File: config.mk
export PLATFORM = asap7
export DESIGN_NAME = pipeline_stall_controller
export DESIGN_NICKNAME = d
export VERILOG_FILES = /design/src/rtl/pipeline_ctrl_pkg.sv /design/src/rtl/sat_counter.sv /design/src/rtl/pipeline_stall_controller.sv
export SDC_FILE = /design/constraint.sdc
export NUM_CORES = 1
export LEC_CHECK = 0
export BUFFER_PORTS_ARGS = -buffer_cell BUFx2_ASAP7_75t_R
export CORE_ASPECT_RATIO = 1.1
export CORE_MARGIN = 1.5
export CORE_UTILIZATION = 45
export CORNER = WC
export DETAILED_ROUTE_END_ITERATION = 6
export PLACE_DENSITY = 0.64
export SLEW_MARGIN = 20
export SYNTH_ARGS = -nofsm -noshare
export SYNTH_HDL_FRONTEND = slang
export SYNTH_HIERARCHICAL = 1
export SYNTH_MINIMUM_KEEP_SIZE = 0
export SYNTH_SLANG_ARGS = --single-unit
File: constraint.sdc
# times in ps, capacitances in fF
create_clock -name clk -period 1110 [get_ports clk]
set_input_delay 111 -clock clk [delete_from_list [all_inputs] [get_ports clk]]
set_output_delay 111 -clock clk [all_outputs]
set_load 2 [all_outputs]
File: src/rtl/pipeline_ctrl_pkg.sv
// Shared definitions for the pipeline stall/flush controller: FSM state
// encoding, branch condition codes and default counter width.
package pipeline_ctrl_pkg;

   typedef enum logic [1:0] {
      StRun      = 2'b00,
      StHazStall = 2'b01,
      StMemWait  = 2'b10,
      StFlush    = 2'b11
   } state_e;

   localparam logic [1:0] CondBez = 2'b11;
   localparam logic [1:0] CondBne = 2'b01;

   localparam int unsigned CntWDefault = 16;

endpackage

File: src/rtl/sat_counter.sv
// Up-counter with synchronous clear that sticks at all-ones instead of wrapping.
module sat_counter #(
   parameter int unsigned WIDTH = 16
) (
   input  logic             clk,
   input  logic             rst,
   input  logic             clr,
   input  logic             inc,
   output logic [WIDTH-1:0] count
);

   logic [WIDTH-1:0] count_q;

   always_ff @(posedge clk) begin
      if (rst || clr) begin
         count_q <= '0;
      end else if (inc && (count_q != '1)) begin
         count_q <= count_q + WIDTH'(1);
      end
   end

   assign count = count_q;

endmodule

File: src/rtl/pipeline_stall_controller.sv
// Decodes hazard, branch and memory-wait requests into pipeline register enables,
// flushes and bubbles; keeps stall/flush statistics and a sticky stall watchdog.
module pipeline_stall_controller
   import pipeline_ctrl_pkg::*;
#(
   parameter int unsigned FLUSH_CYCLES = 1,
   parameter int unsigned CNT_W        = CntWDefault,
   parameter int unsigned MAX_STALL    = 64
) (
   input  logic             clk,
   input  logic             rst,
   input  logic             hazard_detected,
   input  logic             branch_taken,
   input  logic             mem_ready,
   output logic             pc_write_en,
   output logic             if_id_write_en,
   output logic             if_id_flush,
   output logic             id_ex_bubble,
   output logic             ex_mem_hold,
   output logic             stall_active,
   output logic [CNT_W-1:0] stall_count,
   output logic [CNT_W-1:0] flush_count,
   output logic             stall_timeout
);

   localparam int unsigned     RunW      = $clog2(MAX_STALL + 1);
   localparam logic [1:0]      FlushLoad = 2'(FLUSH_CYCLES - 1);
   localparam logic [RunW-1:0] RunLim    = RunW'(MAX_STALL - 1);

   state_e          state_q, state_d;
   logic [1:0]      flush_cnt_q, flush_cnt_d;
   logic            timeout_q, timeout_d;
   logic [RunW-1:0] run_len;
   logic            flush_tail;

   // The cycle with flush_cnt_q == 0 is the FLUSH state's last, non-flushing cycle.
   assign flush_tail = (state_q == StFlush) && (flush_cnt_q != 2'd0);

   always_comb begin
      pc_write_en    = 1'b1;
      if_id_write_en = 1'b1;
      if_id_flush    = 1'b0;
      id_ex_bubble   = 1'b0;
      ex_mem_hold    = 1'b0;
      state_d        = StRun;
      flush_cnt_d    = 2'd0;
      if (!rst) begin
         if (!mem_ready) begin
            pc_write_en    = 1'b0;
            if_id_write_en = 1'b0;
            ex_mem_hold    = 1'b1;
            state_d        = StMemWait;
         end else if (branch_taken) begin
            if_id_flush  = 1'b1;
            id_ex_bubble = 1'b1;
            state_d      = StFlush;
            flush_cnt_d  = FlushLoad;
         end else if (hazard_detected) begin
            pc_write_en    = 1'b0;
            if_id_write_en = 1'b0;
            id_ex_bubble   = 1'b1;
            state_d        = StHazStall;
         end else if (flush_tail) begin
            if_id_flush = 1'b1;
            state_d     = StFlush;
            flush_cnt_d = flush_cnt_q - 2'd1;
         end
      end
   end

   assign timeout_d = timeout_q | ((state_d != StRun) && (run_len >= RunLim));

   always_ff @(posedge clk) begin
      if (rst) begin
         state_q     <= StRun;
         flush_cnt_q <= 2'd0;
         timeout_q   <= 1'b0;
      end else begin
         state_q     <= state_d;
         flush_cnt_q <= flush_cnt_d;
         timeout_q   <= timeout_d;
      end
   end

   assign stall_active  = (state_q != StRun);
   assign stall_timeout = timeout_q;

   sat_counter #(.WIDTH(CNT_W)) u_stall_cnt (
      .clk   (clk),
      .rst   (rst),
      .clr   (1'b0),
      .inc   (~pc_write_en),
      .count (stall_count)
   );

   sat_counter #(.WIDTH(CNT_W)) u_flush_cnt (
      .clk   (clk),
      .rst   (rst),
      .clr   (1'b0),
      .inc   (branch_taken & mem_ready),
      .count (flush_count)
   );

   sat_counter #(.WIDTH(RunW)) u_run_len (
      .clk   (clk),
      .rst   (rst),
      .clr   (state_d == StRun),
      .inc   (state_d != StRun),
      .count (run_len)
   );

endmodule

# After elaboration in Yosys (flattened, before gate mapping)
# Cells that the tools add are included.
[word_totals] in_bits=5 regBits=44 output_inout_bits=39
[op_classes] eq_ne=4 n_bitwise=5 n_mux=20 add_sub_neg=4 order_cmp=1 reduce_logical=11
[op_table] cell="$add 16x1->16 const B" count=2
[op_table] cell="$ne 16x16->1 const B" count=2
[op_table] cell="$mux 1" count=15
[op_table] cell="$mux 2" count=5
[op_table] cell="$add 7x1->7 const B" count=1
[op_table] cell="$ge 7x6->1 const B" count=1
[op_table] cell="$ne 7x7->1 const B" count=1
[op_table] cell="$reduce_bool 2->1" count=3
[op_table] cell="$logic_and 1x1->1" count=5
[op_table] cell="$reduce_or 5->1" count=1
[op_table] cell="$not 1->1" count=3
[op_table] cell="$eq 2x2->1 const B" count=1
[op_table] cell="$logic_not 2->1" count=1
[op_table] cell="$sub 2x1->2 const B" count=1
[op_table] cell="$and 1x1->1" count=1
[op_table] cell="$logic_or 1x1->1" count=1
[op_table] cell="$or 1x1->1" count=1

# Depth between registers and ports, before layout
# Gate-level depths: netlist of the first run.
[logic_depth] depth_word=10 depth_mapped=8

# Modules after synthesis
# Netlist of the first run, hierarchy kept.
[by_module_without_submodules] module="sat_counter at u_flush_cnt ..." area_each_um2=13.195 seq_area_each_um2=4.666 cells_per_inst=105 n_inst=2
[by_module_without_submodules] module="sat_counter at u_run_len" area_each_um2=5.307 seq_area_each_um2=2.041 cells_per_inst=41 n_inst=1
[by_module_without_submodules] module="pipeline_stall_controller" area_each_um2=4.738 seq_area_each_um2=1.458 cells_per_inst=38 n_inst=1

# Worst setup path after synthesis of the first run
# Ideal clock, no wire load.
[synth_path] path_type="input -> register" from="in hazard_detected" to="reg u_stall_cnt.count_q[14] (netlist: u_stall_cnt/count[14])" setup_time_ps=8.6 stages=7 t_arrival_ps=425.1 slack_ps=676.3 path_cell_list="INVx1 OR2x4 AOI21x1 INVx1 OR4x1 OR4x1 AND3x1"
[synth_via] elab_chain_len=6
[synth_lines] element="start: declaration" line="pipeline_stall_controller.sv:12" text="input logic hazard_detected,"
[synth_lines] element="$mux 1" line="pipeline_stall_controller.sv:58" text="end else if (hazard_detected) begin"
[synth_lines] element="$mux 1" line="pipeline_stall_controller.sv:53" text="end else if (branch_taken) begin"
[synth_lines] element="$mux 1" line="pipeline_stall_controller.sv:48" text="if (!mem_ready) begin"
[synth_lines] element="$mux 1" line="pipeline_stall_controller.sv:47" text="if (!rst) begin"
[synth_lines] element="$not 1->1" line="pipeline_stall_controller.sv:92" text=".inc (~pc_write_en),"
[synth_lines] element="$logic_and 1x1->1" line="sat_counter.sv:17" text="end else if (inc && (count_q != '1)) begin"
[synth_lines] element="end signal: assignment" line="sat_counter.sv:18" text="count_q <= count_q + WIDTH'(1);"
[synth_lines] element="end: declaration" line="sat_counter.sv:12" text="logic [WIDTH-1:0] count_q;"
# Every way passes these cells.
# A chain may end at the register's enable or synchronous reset.

# Worst setup path in the final report of the first run
[layout_path] from="reg flush_cnt_q[0]" to="out if_id_flush"
[layout_via] elab_chain_len=7
[layout_lines] element="start: declaration" line="pipeline_stall_controller.sv:31" text="logic [1:0] flush_cnt_q, flush_cnt_d;"
[layout_lines] element="start signal: assignment" line="pipeline_stall_controller.sv:80" text="flush_cnt_q <= flush_cnt_d;"
[layout_lines] element="$reduce_bool 2->1" line="pipeline_stall_controller.sv:37" text="assign flush_tail = (state_q == StFlush) && (flush_cnt_q != 2'd0);"
[layout_lines] element="$logic_and 1x1->1" line="pipeline_stall_controller.sv:37"
[layout_lines] element="$mux 1" line="pipeline_stall_controller.sv:63" text="end else if (flush_tail) begin"
[layout_lines] element="$mux 1" line="pipeline_stall_controller.sv:58"
[layout_lines] element="$mux 1" line="pipeline_stall_controller.sv:53"
[layout_lines] element="$mux 1" line="pipeline_stall_controller.sv:48"
[layout_lines] element="$mux 1" line="pipeline_stall_controller.sv:47"
[layout_lines] element="end: declaration" line="pipeline_stall_controller.sv:17" text="output logic if_id_flush,"
# Every way passes these cells.

==> results of run 1 <==
[critical path, stage by stage, from the launching register on]
cell and delay (ps):
DFFHQNx1 105, AOI211x1 40, AND3x1 61, AO32x1 46, BUFx2 33
[sequential cells by signal (all words and copies together), names as in the netlist]
signal and flops:
u_run_len/count 7, state_q 2, flush_cnt_q 2, stall_timeout 1, u_flush_cnt/count 16, u_stall_cnt/count 16
[report_power, final]
group | internal, uW | switching (uW)
combinational | 1.46 | 2.60
clock | 10.8 | 12.0
sequential | 36.9 | 0.285
[stage by stage]
| step | setup WS [ps] | total power, uW | cells |
|---|---|---|---|
| after floorplan | 676.3 | 42.36 | 292 |
| after global placement | 622.3 | 43.32 | 385 |
| after detailed placement | 620.2 | 43.32 | 385 |
| after CTS | 625.4 | 64.97 | 393 |
| after global routing | 608.8 | 66.07 | 393 |
| final | 632.1 | 64.58 | 393 |
[synthesized netlist by cell type (all sizes together), types with 5 or more instances]
cell	instances	area, um2
NOR3	6	0.9623
AND2	8	0.6998
AND3	22	1.925
AO31	8	1.866
BUF	18	1.735
OA21	6	0.6124
OA211	8	0.9331
OR2	9	0.8165
DFFHQN	44	12.83
OR5	5	0.5978
NOR2	15	1.312
INV	50	2.260
AOI21	9	1.050
OR3	20	1.750
OR4	16	1.662
AO21	18	1.575
AOI211	6	1.050
[layer usage]
metal	share of wire	up-vias	routed length, um	track usage
M5	0.036	0	23	0.01652
M6	0	0	0	0
M2	0.42	1353	269	0.1223
M4	0.084	31	54	0.02621
M3	0.46	107	295	0.1088
M1	-	1071	-	-
M7	0	-	0	0
[kinds of logic (layout without fill, tap and decap cells)]
kind of cell | count (synthesis) | count (layout) | share of synthesized area
compound gates | 63 | 63 | 0.2333
other cells | 1 | 4 | 0.001200
buf+inv | 68 | 101 | 0.1096
flops | 44 | 44 | 0.3521
simple gates | 113 | 113 | 0.3037
[final cells by class]
type                       instances  share of cell area
multi-input combinational        176              0.4791
sequential                        44              0.3142
timing repair buffer              43             0.07676
inverter                          50             0.05534
tap                               68             0.04855
clock buffer                       8             0.02178
tie                                4            0.004284
[path summary, 6_finish.rpt]
path | startpoint | endpoint | slack, ps | depth (start not counted)
setup / recovery | flush_cnt_q[0] | if_id_flush | 632 | 4
hold reg to reg | u_flush_cnt/count[10] | u_flush_cnt/count[10] | 88 | 1
hold / removal | hazard_detected | flush_cnt_q[1] | 64 | 3
setup reg to reg | u_stall_cnt/count[0] | u_stall_cnt/count[1] | 696 | 4
==> metrics.txt, run 1 <==
# TYPE chip_impl_metric gauge
chip_impl_metric{name="post_detail_place_hpwl",unit="um"} 502.4
chip_impl_metric{name="seq_cell_area",unit="um2"} 12.83
chip_impl_info{name="outcome",value="finished clean"} 1
chip_impl_metric{name="grt_pass1_vias",unit=""} 2431
chip_impl_info{name="worst_hold_path_type",value="in2reg"} 1
chip_impl_metric{name="core.rowCount",unit=""} 34
chip_impl_metric{name="period_needed",unit="ps"} 477.9
chip_impl_metric{name="grt_pass1_wl",unit="um"} 1088
chip_impl_metric{name="synth.yosys.seq_area_share",unit=""} 0.3521
chip_impl_metric{name="yosys.cell_types.count",unit=""} 34
chip_impl_metric{name="multiInputGateArea",unit="um2"} 19.57
chip_impl_metric{name="netlist_instances",unit=""} 289
chip_impl_metric{name="max-slew-margin-rel",unit=""} 0.5692
chip_impl_metric{name="cts.hold.buffers_added",unit=""} 0
chip_impl_metric{name="final_area",unit="um2"} 40.84
chip_impl_metric{name="power_density",unit="nW/um2"} 1581
chip_impl_metric{name="ys_seq_elements",unit=""} 44
chip_impl_info{name="crit_path_end_kind",value="primary output"} 1
chip_impl_metric{name="antenna_cells",unit=""} 0
chip_impl_metric{name="synth-warning-count",unit=""} 35
chip_impl_metric{name="layout.core_utilization",unit=""} 0.5214
chip_impl_metric{name="post_route_cells_drive_above_1_share",unit=""} 0.2985
chip_impl_metric{name="timing_hold_violations_final",unit=""} 0
chip_impl_metric{name="timing_limited_maximum_frequency",unit="GHz"} 2.092
chip_impl_metric{name="cap_viol_max_count",unit=""} 0
chip_impl_metric{name="detail_route.first_pass.iterations",unit=""} 2
chip_impl_metric{name="largest_net_degree_at_the_start_of_global_routing",unit=""} 14
chip_impl_metric{name="floorplan.core_area",unit="um2"} 78.32
chip_impl_info{name="layout.cells.most_common_list",value="48 x INVx1, 48 x BUFx2, 44 x DFFHQNx1"} 1
chip_impl_metric{name="global_route.overflow_total",unit=""} 0
chip_impl_metric{name="die-width",unit="um"} 11.58
chip_impl_metric{name="die_area",unit="um2"} 144.0
chip_impl_info{name="worst-setup-path-type",value="reg2out"} 1
chip_impl_metric{name="cts.reportedPaths.clkPinSlew",unit="ps"} 61
chip_impl_metric{name="cts-htree-levels",unit=""} 2
chip_impl_metric{name="die_height",unit="um"} 12.44
chip_impl_metric{name="critical_path_required",unit="ps"} 999
chip_impl_info{name="rsz0062_at_grt",value="no"} 1
chip_impl_metric{name="postCtsSetupRepairBufs",unit=""} 0
chip_impl_metric{name="final.setup.tns",unit="ps"} 0
chip_impl_metric{name="viasPerCell",unit=""} 6.519
chip_impl_metric{name="route.vias.total",unit=""} 2562
chip_impl_metric{name="fill_cells",unit=""} 427
chip_impl_metric{name="placed_cell_area",unit="um2"} 39.95
chip_impl_metric{name="finalMaxSlewViolations",unit=""} 0
chip_impl_info{name="tritoncts",value="done"} 1
chip_impl_info{name="clock-root-buffer",value="BUFx2"} 1
chip_impl_metric{name="floorplan.initialDensity",unit=""} 0.4652
chip_impl_metric{name="dr.first_iter.drc_count",unit=""} 66
chip_impl_metric{name="cts_made_buffers",unit=""} 5
chip_impl_info{name="timing.critical_path.from_type",value="flop"} 1
chip_impl_metric{name="gr_usage_total",unit=""} 0.05608
chip_impl_metric{name="syn_area_per_cell",unit="um2"} 0.1261
chip_impl_info{name="synth-main-ff-cell",value="DFFHQNx1"} 1
chip_impl_metric{name="synth_area",unit="um2"} 36.44
chip_impl_metric{name="wl_per_cell",unit="um"} 1.636
chip_impl_metric{name="setup-violations-final",unit=""} 0
chip_impl_metric{name="worst_clock_skew",unit="ps"} 10.21
chip_impl_metric{name="p_leak",unit="uW"} 0.4811
chip_impl_metric{name="top_level_ports",unit=""} 44
chip_impl_metric{name="clock_tree.buffer_depth",unit=""} 2
chip_impl_metric{name="layout.nets",unit=""} 329
chip_impl_metric{name="gp_congestion",unit=""} 0.5481
chip_impl_metric{name="finalCritPeriodShare",unit=""} 0.4306
chip_impl_metric{name="critical_path_arrival",unit="ps"} 367
chip_impl_metric{name="cts_repair_resize_count",unit=""} 0
chip_impl_metric{name="drc_errors",unit=""} 0
chip_impl_metric{name="route.antenna.remaining_nets",unit=""} 0
chip_impl_metric{name="syn2layout_area_growth",unit="%"} 12.09
chip_impl_metric{name="asyncSetResetFlopFracSynth",unit=""} 0
chip_impl_metric{name="fin_hold_ws",unit="ps"} 64.25
chip_impl_metric{name="worst-slew-pin-transition",unit="ps"} 137.9
chip_impl_metric{name="wl",unit="um"} 643
chip_impl_metric{name="clock_sink_count",unit=""} 44
chip_impl_metric{name="max-vdd-ir-drop",unit="uV"} 467.5
chip_impl_metric{name="worst_skew_pair.late_latency",unit="ps"} 84
chip_impl_metric{name="worstPathMaxFanout",unit=""} 5
chip_impl_metric{name="io_buffer_count",unit=""} 43
(Power assumes the default switching activity.)
==> run 2: changes to the inputs <==
--- a/config.mk
+++ b/config.mk
@@ -5,13 +5,14 @@
 export SDC_FILE = /design/constraint.sdc
 export NUM_CORES = 1
 export LEC_CHECK = 0
+export ABC_AREA = 1
 export BUFFER_PORTS_ARGS = -buffer_cell BUFx2_ASAP7_75t_R
 export CORE_ASPECT_RATIO = 1.1
 export CORE_MARGIN = 1.5
 export CORE_UTILIZATION = 45
 export CORNER = WC
 export DETAILED_ROUTE_END_ITERATION = 6
-export PLACE_DENSITY = 0.64
+export PLACE_DENSITY = 0.66
 export SLEW_MARGIN = 20
 export SYNTH_ARGS = -nofsm -noshare
 export SYNTH_HDL_FRONTEND = slang
==> constraint.sdc (replaced) <==
# times in ps, capacitances in fF
create_clock -name clk -period 400 [get_ports clk]
set_input_delay 40 -clock clk [delete_from_list [all_inputs] [get_ports clk]]
set_output_delay 40 -clock clk [all_outputs]
set_load 2 [all_outputs]
==> run 2 against run 1 <==
  * Critical path depth increased by 7
  * Count of clock-buffer cells in the layout shrank 1
  * Hold slack lost 45 ps
  * Power grew to 2.7 times the previous value
  * Cell area is 27% higher
==> metrics.txt, run 2 <==
# TYPE chip_impl_metric gauge
chip_impl_info{name="outcome",value="finished clean"} 1
chip_impl_metric{name="syn2layout_area_growth",unit="%"} 20.30
chip_impl_metric{name="gp_congestion",unit=""} 0.5599
chip_impl_metric{name="die-width",unit="um"} 12.33
chip_impl_info{name="yosysTopAreaCell",value="DFFHQNx1"} 1
chip_impl_metric{name="p_leak",unit="uW"} 0.6456
chip_impl_info{name="worst-setup-path-type",value="reg2reg"} 1
chip_impl_metric{name="clock_tree.buffer_depth",unit=""} 2
chip_impl_metric{name="viasPerCell",unit=""} 5.640
chip_impl_metric{name="power_density",unit="nW/um2"} 3424
chip_impl_metric{name="synth.yosys.seq_area_share",unit=""} 0.2978
chip_impl_info{name="synth-main-ff-cell",value="DFFHQNx1"} 1
chip_impl_metric{name="drc_errors",unit=""} 0
chip_impl_metric{name="cts_made_buffers",unit=""} 5
chip_impl_metric{name="ys_seq_elements",unit=""} 44
chip_impl_metric{name="asyncSetResetFlopFracSynth",unit=""} 0
chip_impl_metric{name="slowest_delay",unit="ps"} 90
chip_impl_metric{name="gate_power_share",unit=""} 0.123
chip_impl_info{name="rsz0062_at_grt",value="yes"} 1
chip_impl_metric{name="cts.reportedPaths.clkPinSlew",unit="ps"} 55
chip_impl_metric{name="finalMaxSlewViolations",unit=""} 0
chip_impl_metric{name="sw_ratio",unit=""} 0.2597
chip_impl_metric{name="route.antenna.remaining_nets",unit=""} 0
chip_impl_metric{name="io_buffer_count",unit=""} 43
chip_impl_metric{name="grt_pass1_wl",unit="um"} 1272
chip_impl_metric{name="synth-warning-count",unit=""} 35
chip_impl_metric{name="floorplan.initialDensity",unit=""} 0.4643
chip_impl_metric{name="wl_per_cell",unit="um"} 1.397
chip_impl_metric{name="global_route.overflow_total",unit=""} 0
chip_impl_metric{name="detail_route.first_pass.iterations",unit=""} 2
chip_impl_info{name="post-synth-top-count-cell",value="INVx1"} 1
chip_impl_metric{name="m4_layer_wire_length_in_the_routed_design",unit="um"} 51
chip_impl_metric{name="grt_pass1_vias",unit=""} 2939
chip_impl_metric{name="final.setup.tns",unit="ps"} 0
chip_impl_metric{name="floorplan.core_area",unit="um2"} 92.79
chip_impl_metric{name="yosys.cell_types.count",unit=""} 30
chip_impl_metric{name="die_area",unit="um2"} 163.5
chip_impl_info{name="critical_path.cell_chain",value="INVx1 -> NAND2x1 -> NOR3x2 -> AOI21x1 -> NAND2x2 -> NOR2x2 -> INVx4 -> OAI21x1 -> BUFx3 -> NAND2x1 -> AOI21x1"} 1
chip_impl_metric{name="critical_path_arrival",unit="ps"} 447
chip_impl_metric{name="layout.nets",unit=""} 472
chip_impl_info{name="tritoncts",value="done"} 1
chip_impl_metric{name="pre_cts_ws",unit="ps"} 0.5343
chip_impl_metric{name="top_level_ports",unit=""} 44
chip_impl_metric{name="final_critical_path_setup_slack",unit="ps"} 15.26
chip_impl_metric{name="largest_net_degree_at_the_start_of_global_routing",unit=""} 13
chip_impl_metric{name="cts-htree-levels",unit=""} 2
chip_impl_metric{name="wl",unit="um"} 756
chip_impl_metric{name="max-slew-margin-rel",unit=""} 0.6227
chip_impl_metric{name="clock_group_share_of_total_power",unit=""} 0.295
chip_impl_metric{name="antenna_cells",unit=""} 0
chip_impl_metric{name="netSwitchingPower",unit="uW"} 46.09
chip_impl_metric{name="worstPathMaxFanout",unit=""} 4
chip_impl_info{name="synth_top_cells_by_area",value="DFFHQNx1 30%, NOR2x1 13%, AOI21x1 9.2%, NAND2x1 8.5%, INVx1 7.4%"} 1
chip_impl_metric{name="cap_viol_max_count",unit=""} 0
chip_impl_info{name="timing.critical_path.from_type",value="flop"} 1
chip_impl_metric{name="max-vdd-ir-drop",unit="uV"} 1414
chip_impl_info{name="slowest_stage_cell_crit_path",value="DFFHQNx1"} 1
chip_impl_metric{name="netlist_instances",unit=""} 379
chip_impl_metric{name="post_detail_place_hpwl",unit="um"} 622.6
chip_impl_metric{name="dr.first_iter.drc_count",unit=""} 17
chip_impl_info{name="clock-root-buffer",value="BUFx2"} 1
chip_impl_metric{name="die_height",unit="um"} 13.26
chip_impl_metric{name="m2_wl",unit="um"} 314
chip_impl_metric{name="post_route_cells_drive_above_1_share",unit=""} 0.3298
chip_impl_info{name="synth_commonest_cells",value="73 x INVx1, 64 x NOR2x1, 44 x DFFHQNx1"} 1
chip_impl_metric{name="timing_limited_maximum_frequency",unit="GHz"} 2.599
chip_impl_metric{name="worst_clock_skew",unit="ps"} 9.991
chip_impl_metric{name="core.rowCount",unit=""} 37
chip_impl_metric{name="detailroute.wirelength.m3",unit="um"} 373
chip_impl_info{name="layout.cells.most_common_list",value="82 x BUFx2, 73 x INVx1, 64 x NOR2x1"} 1
chip_impl_metric{name="internal_power",unit="uW"} 130.7
chip_impl_info{name="worst_hold_path_type",value="in2reg"} 1
chip_impl_info{name="crit_path_end_kind",value="flop"} 1
chip_impl_metric{name="power.sequential.fraction",unit=""} 0.582
chip_impl_metric{name="syn_area_per_cell",unit="um2"} 0.1137
chip_impl_metric{name="timing_hold_violations_final",unit=""} 0
chip_impl_metric{name="worst-slew-pin-transition",unit="ps"} 120.7
chip_impl_metric{name="synth_area",unit="um2"} 43.08
chip_impl_info{name="mostFrequentLayoutCell",value="BUFx2"} 1
chip_impl_metric{name="gr_usage_total",unit=""} 0.05828
chip_impl_metric{name="synth_largest_type_area_fraction",unit=""} 0.2978
chip_impl_metric{name="setup-violations-final",unit=""} 0
chip_impl_metric{name="clock_sink_count",unit=""} 44
chip_impl_metric{name="route.vias.total",unit=""} 3051
chip_impl_metric{name="period_needed",unit="ps"} 384.7
chip_impl_metric{name="layout.core_utilization",unit=""} 0.5586
chip_impl_metric{name="finalCritPeriodShare",unit=""} 0.9619
chip_impl_metric{name="critical_path_required",unit="ps"} 462
chip_impl_metric{name="worst_skew_pair.late_latency",unit="ps"} 86
run 2: changes by cell type in the layout (fill, tap and decap cells not counted), moves of 15 or more:
cell     change
NAND2x1     +38
OR3x1       -20
OAI21x1     +22
AOI21x1     +25
INVx1       +25
NOR2x1      +49
AND3x1      -15
BUFx2       +34
run 2: path summary, 6_finish.rpt:
kind	startpoint	to	slack, ps	cells past startpoint
max	state_q[0]	u_run_len/count[4]	15	11
min	branch_taken	flush_cnt_q[1]	20	4
max reg2reg	state_q[0]	u_run_len/count[4]	15	11
min reg2reg	u_run_len/count[6]	u_run_len/count[6]	78	1
run 2: through the flow:
step / cells / cell area, um2 / power [uW] / hold WS (ps)
final: 541 / 51.83 / 177.5 / 19.69
after global routing: 541 / 51.83 / 183.6 / 12.72
after CTS: 533 / 51.10 / 177.3 / 15.28
after detailed placement: 526 / 50.46 / 128.0 / 79.30
after global placement: 526 / 50.46 / 127.9 / 77.61
after floorplan: 380 / 43.13 / 122.4 / 31.32
run 2: area by class of cell:
| class | instances | area, um2 |
|---|---|---|
| multi-input cells | 249 | 26.03 |
| tie cells | 2 | 0.08748 |
| well taps | 74 | 2.158 |
| clock buffers | 7 | 0.6415 |
| flip-flops and latches | 44 | 12.83 |
| fillers | 553 | 40.96 |
| repair buffers | 83 | 6.211 |
| inverters | 82 | 3.878 |
run 2: power groups by stage:
stage / clock network, uW / registers (uW) / logic [uW]
global placement: 0 / 108 / 20.2
CTS: 53.7 / 103 / 20.3
floorplan: 0 / 108 / 14.5
detailed placement: 0 / 108 / 20.3
global route: 57.1 / 103 / 23.0
finish: 52.4 / 103 / 21.8
run 2: critical path, delay by kind of cell, from the launching register on:
family | cells | cell delay [ps]
AOI/OAI and AO/OA | 3 | 74
and+or+nand+nor | 5 | 123
buffers and inverters | 3 | 78
DFF | 1 | 90
run 2: cell families after synthesis:
kind of cell / synth area share
and+or+nand+nor: 0.3831
DFF: 0.2978
other: 0.001015
buffers and inverters: 0.09712
AOI/OAI and AO/OA: 0.2135
xor gates and xnor gates: 0.007445
run 2: repair_timing:
item / 4_1_cts / 5_1_grt
resized for setup: 0 / 2
setup buffers: 0 / 8
endpoints found under the hold margin: 0 / 0
hold buffers: 0 / 0
setup endpoints to repair: 0 / 11
run 2: layer usage:
metal / up-vias / track usage / share of wire
M6: 0 / 0 / 0
M2: 1606 / 0.1254 / 0.42
M4: 29 / 0.02283 / 0.067
M1: 1327 / - / -
M5: 0 / 0.01552 / 0.022
M7: - / 0 / 0
M3: 89 / 0.1196 / 0.49
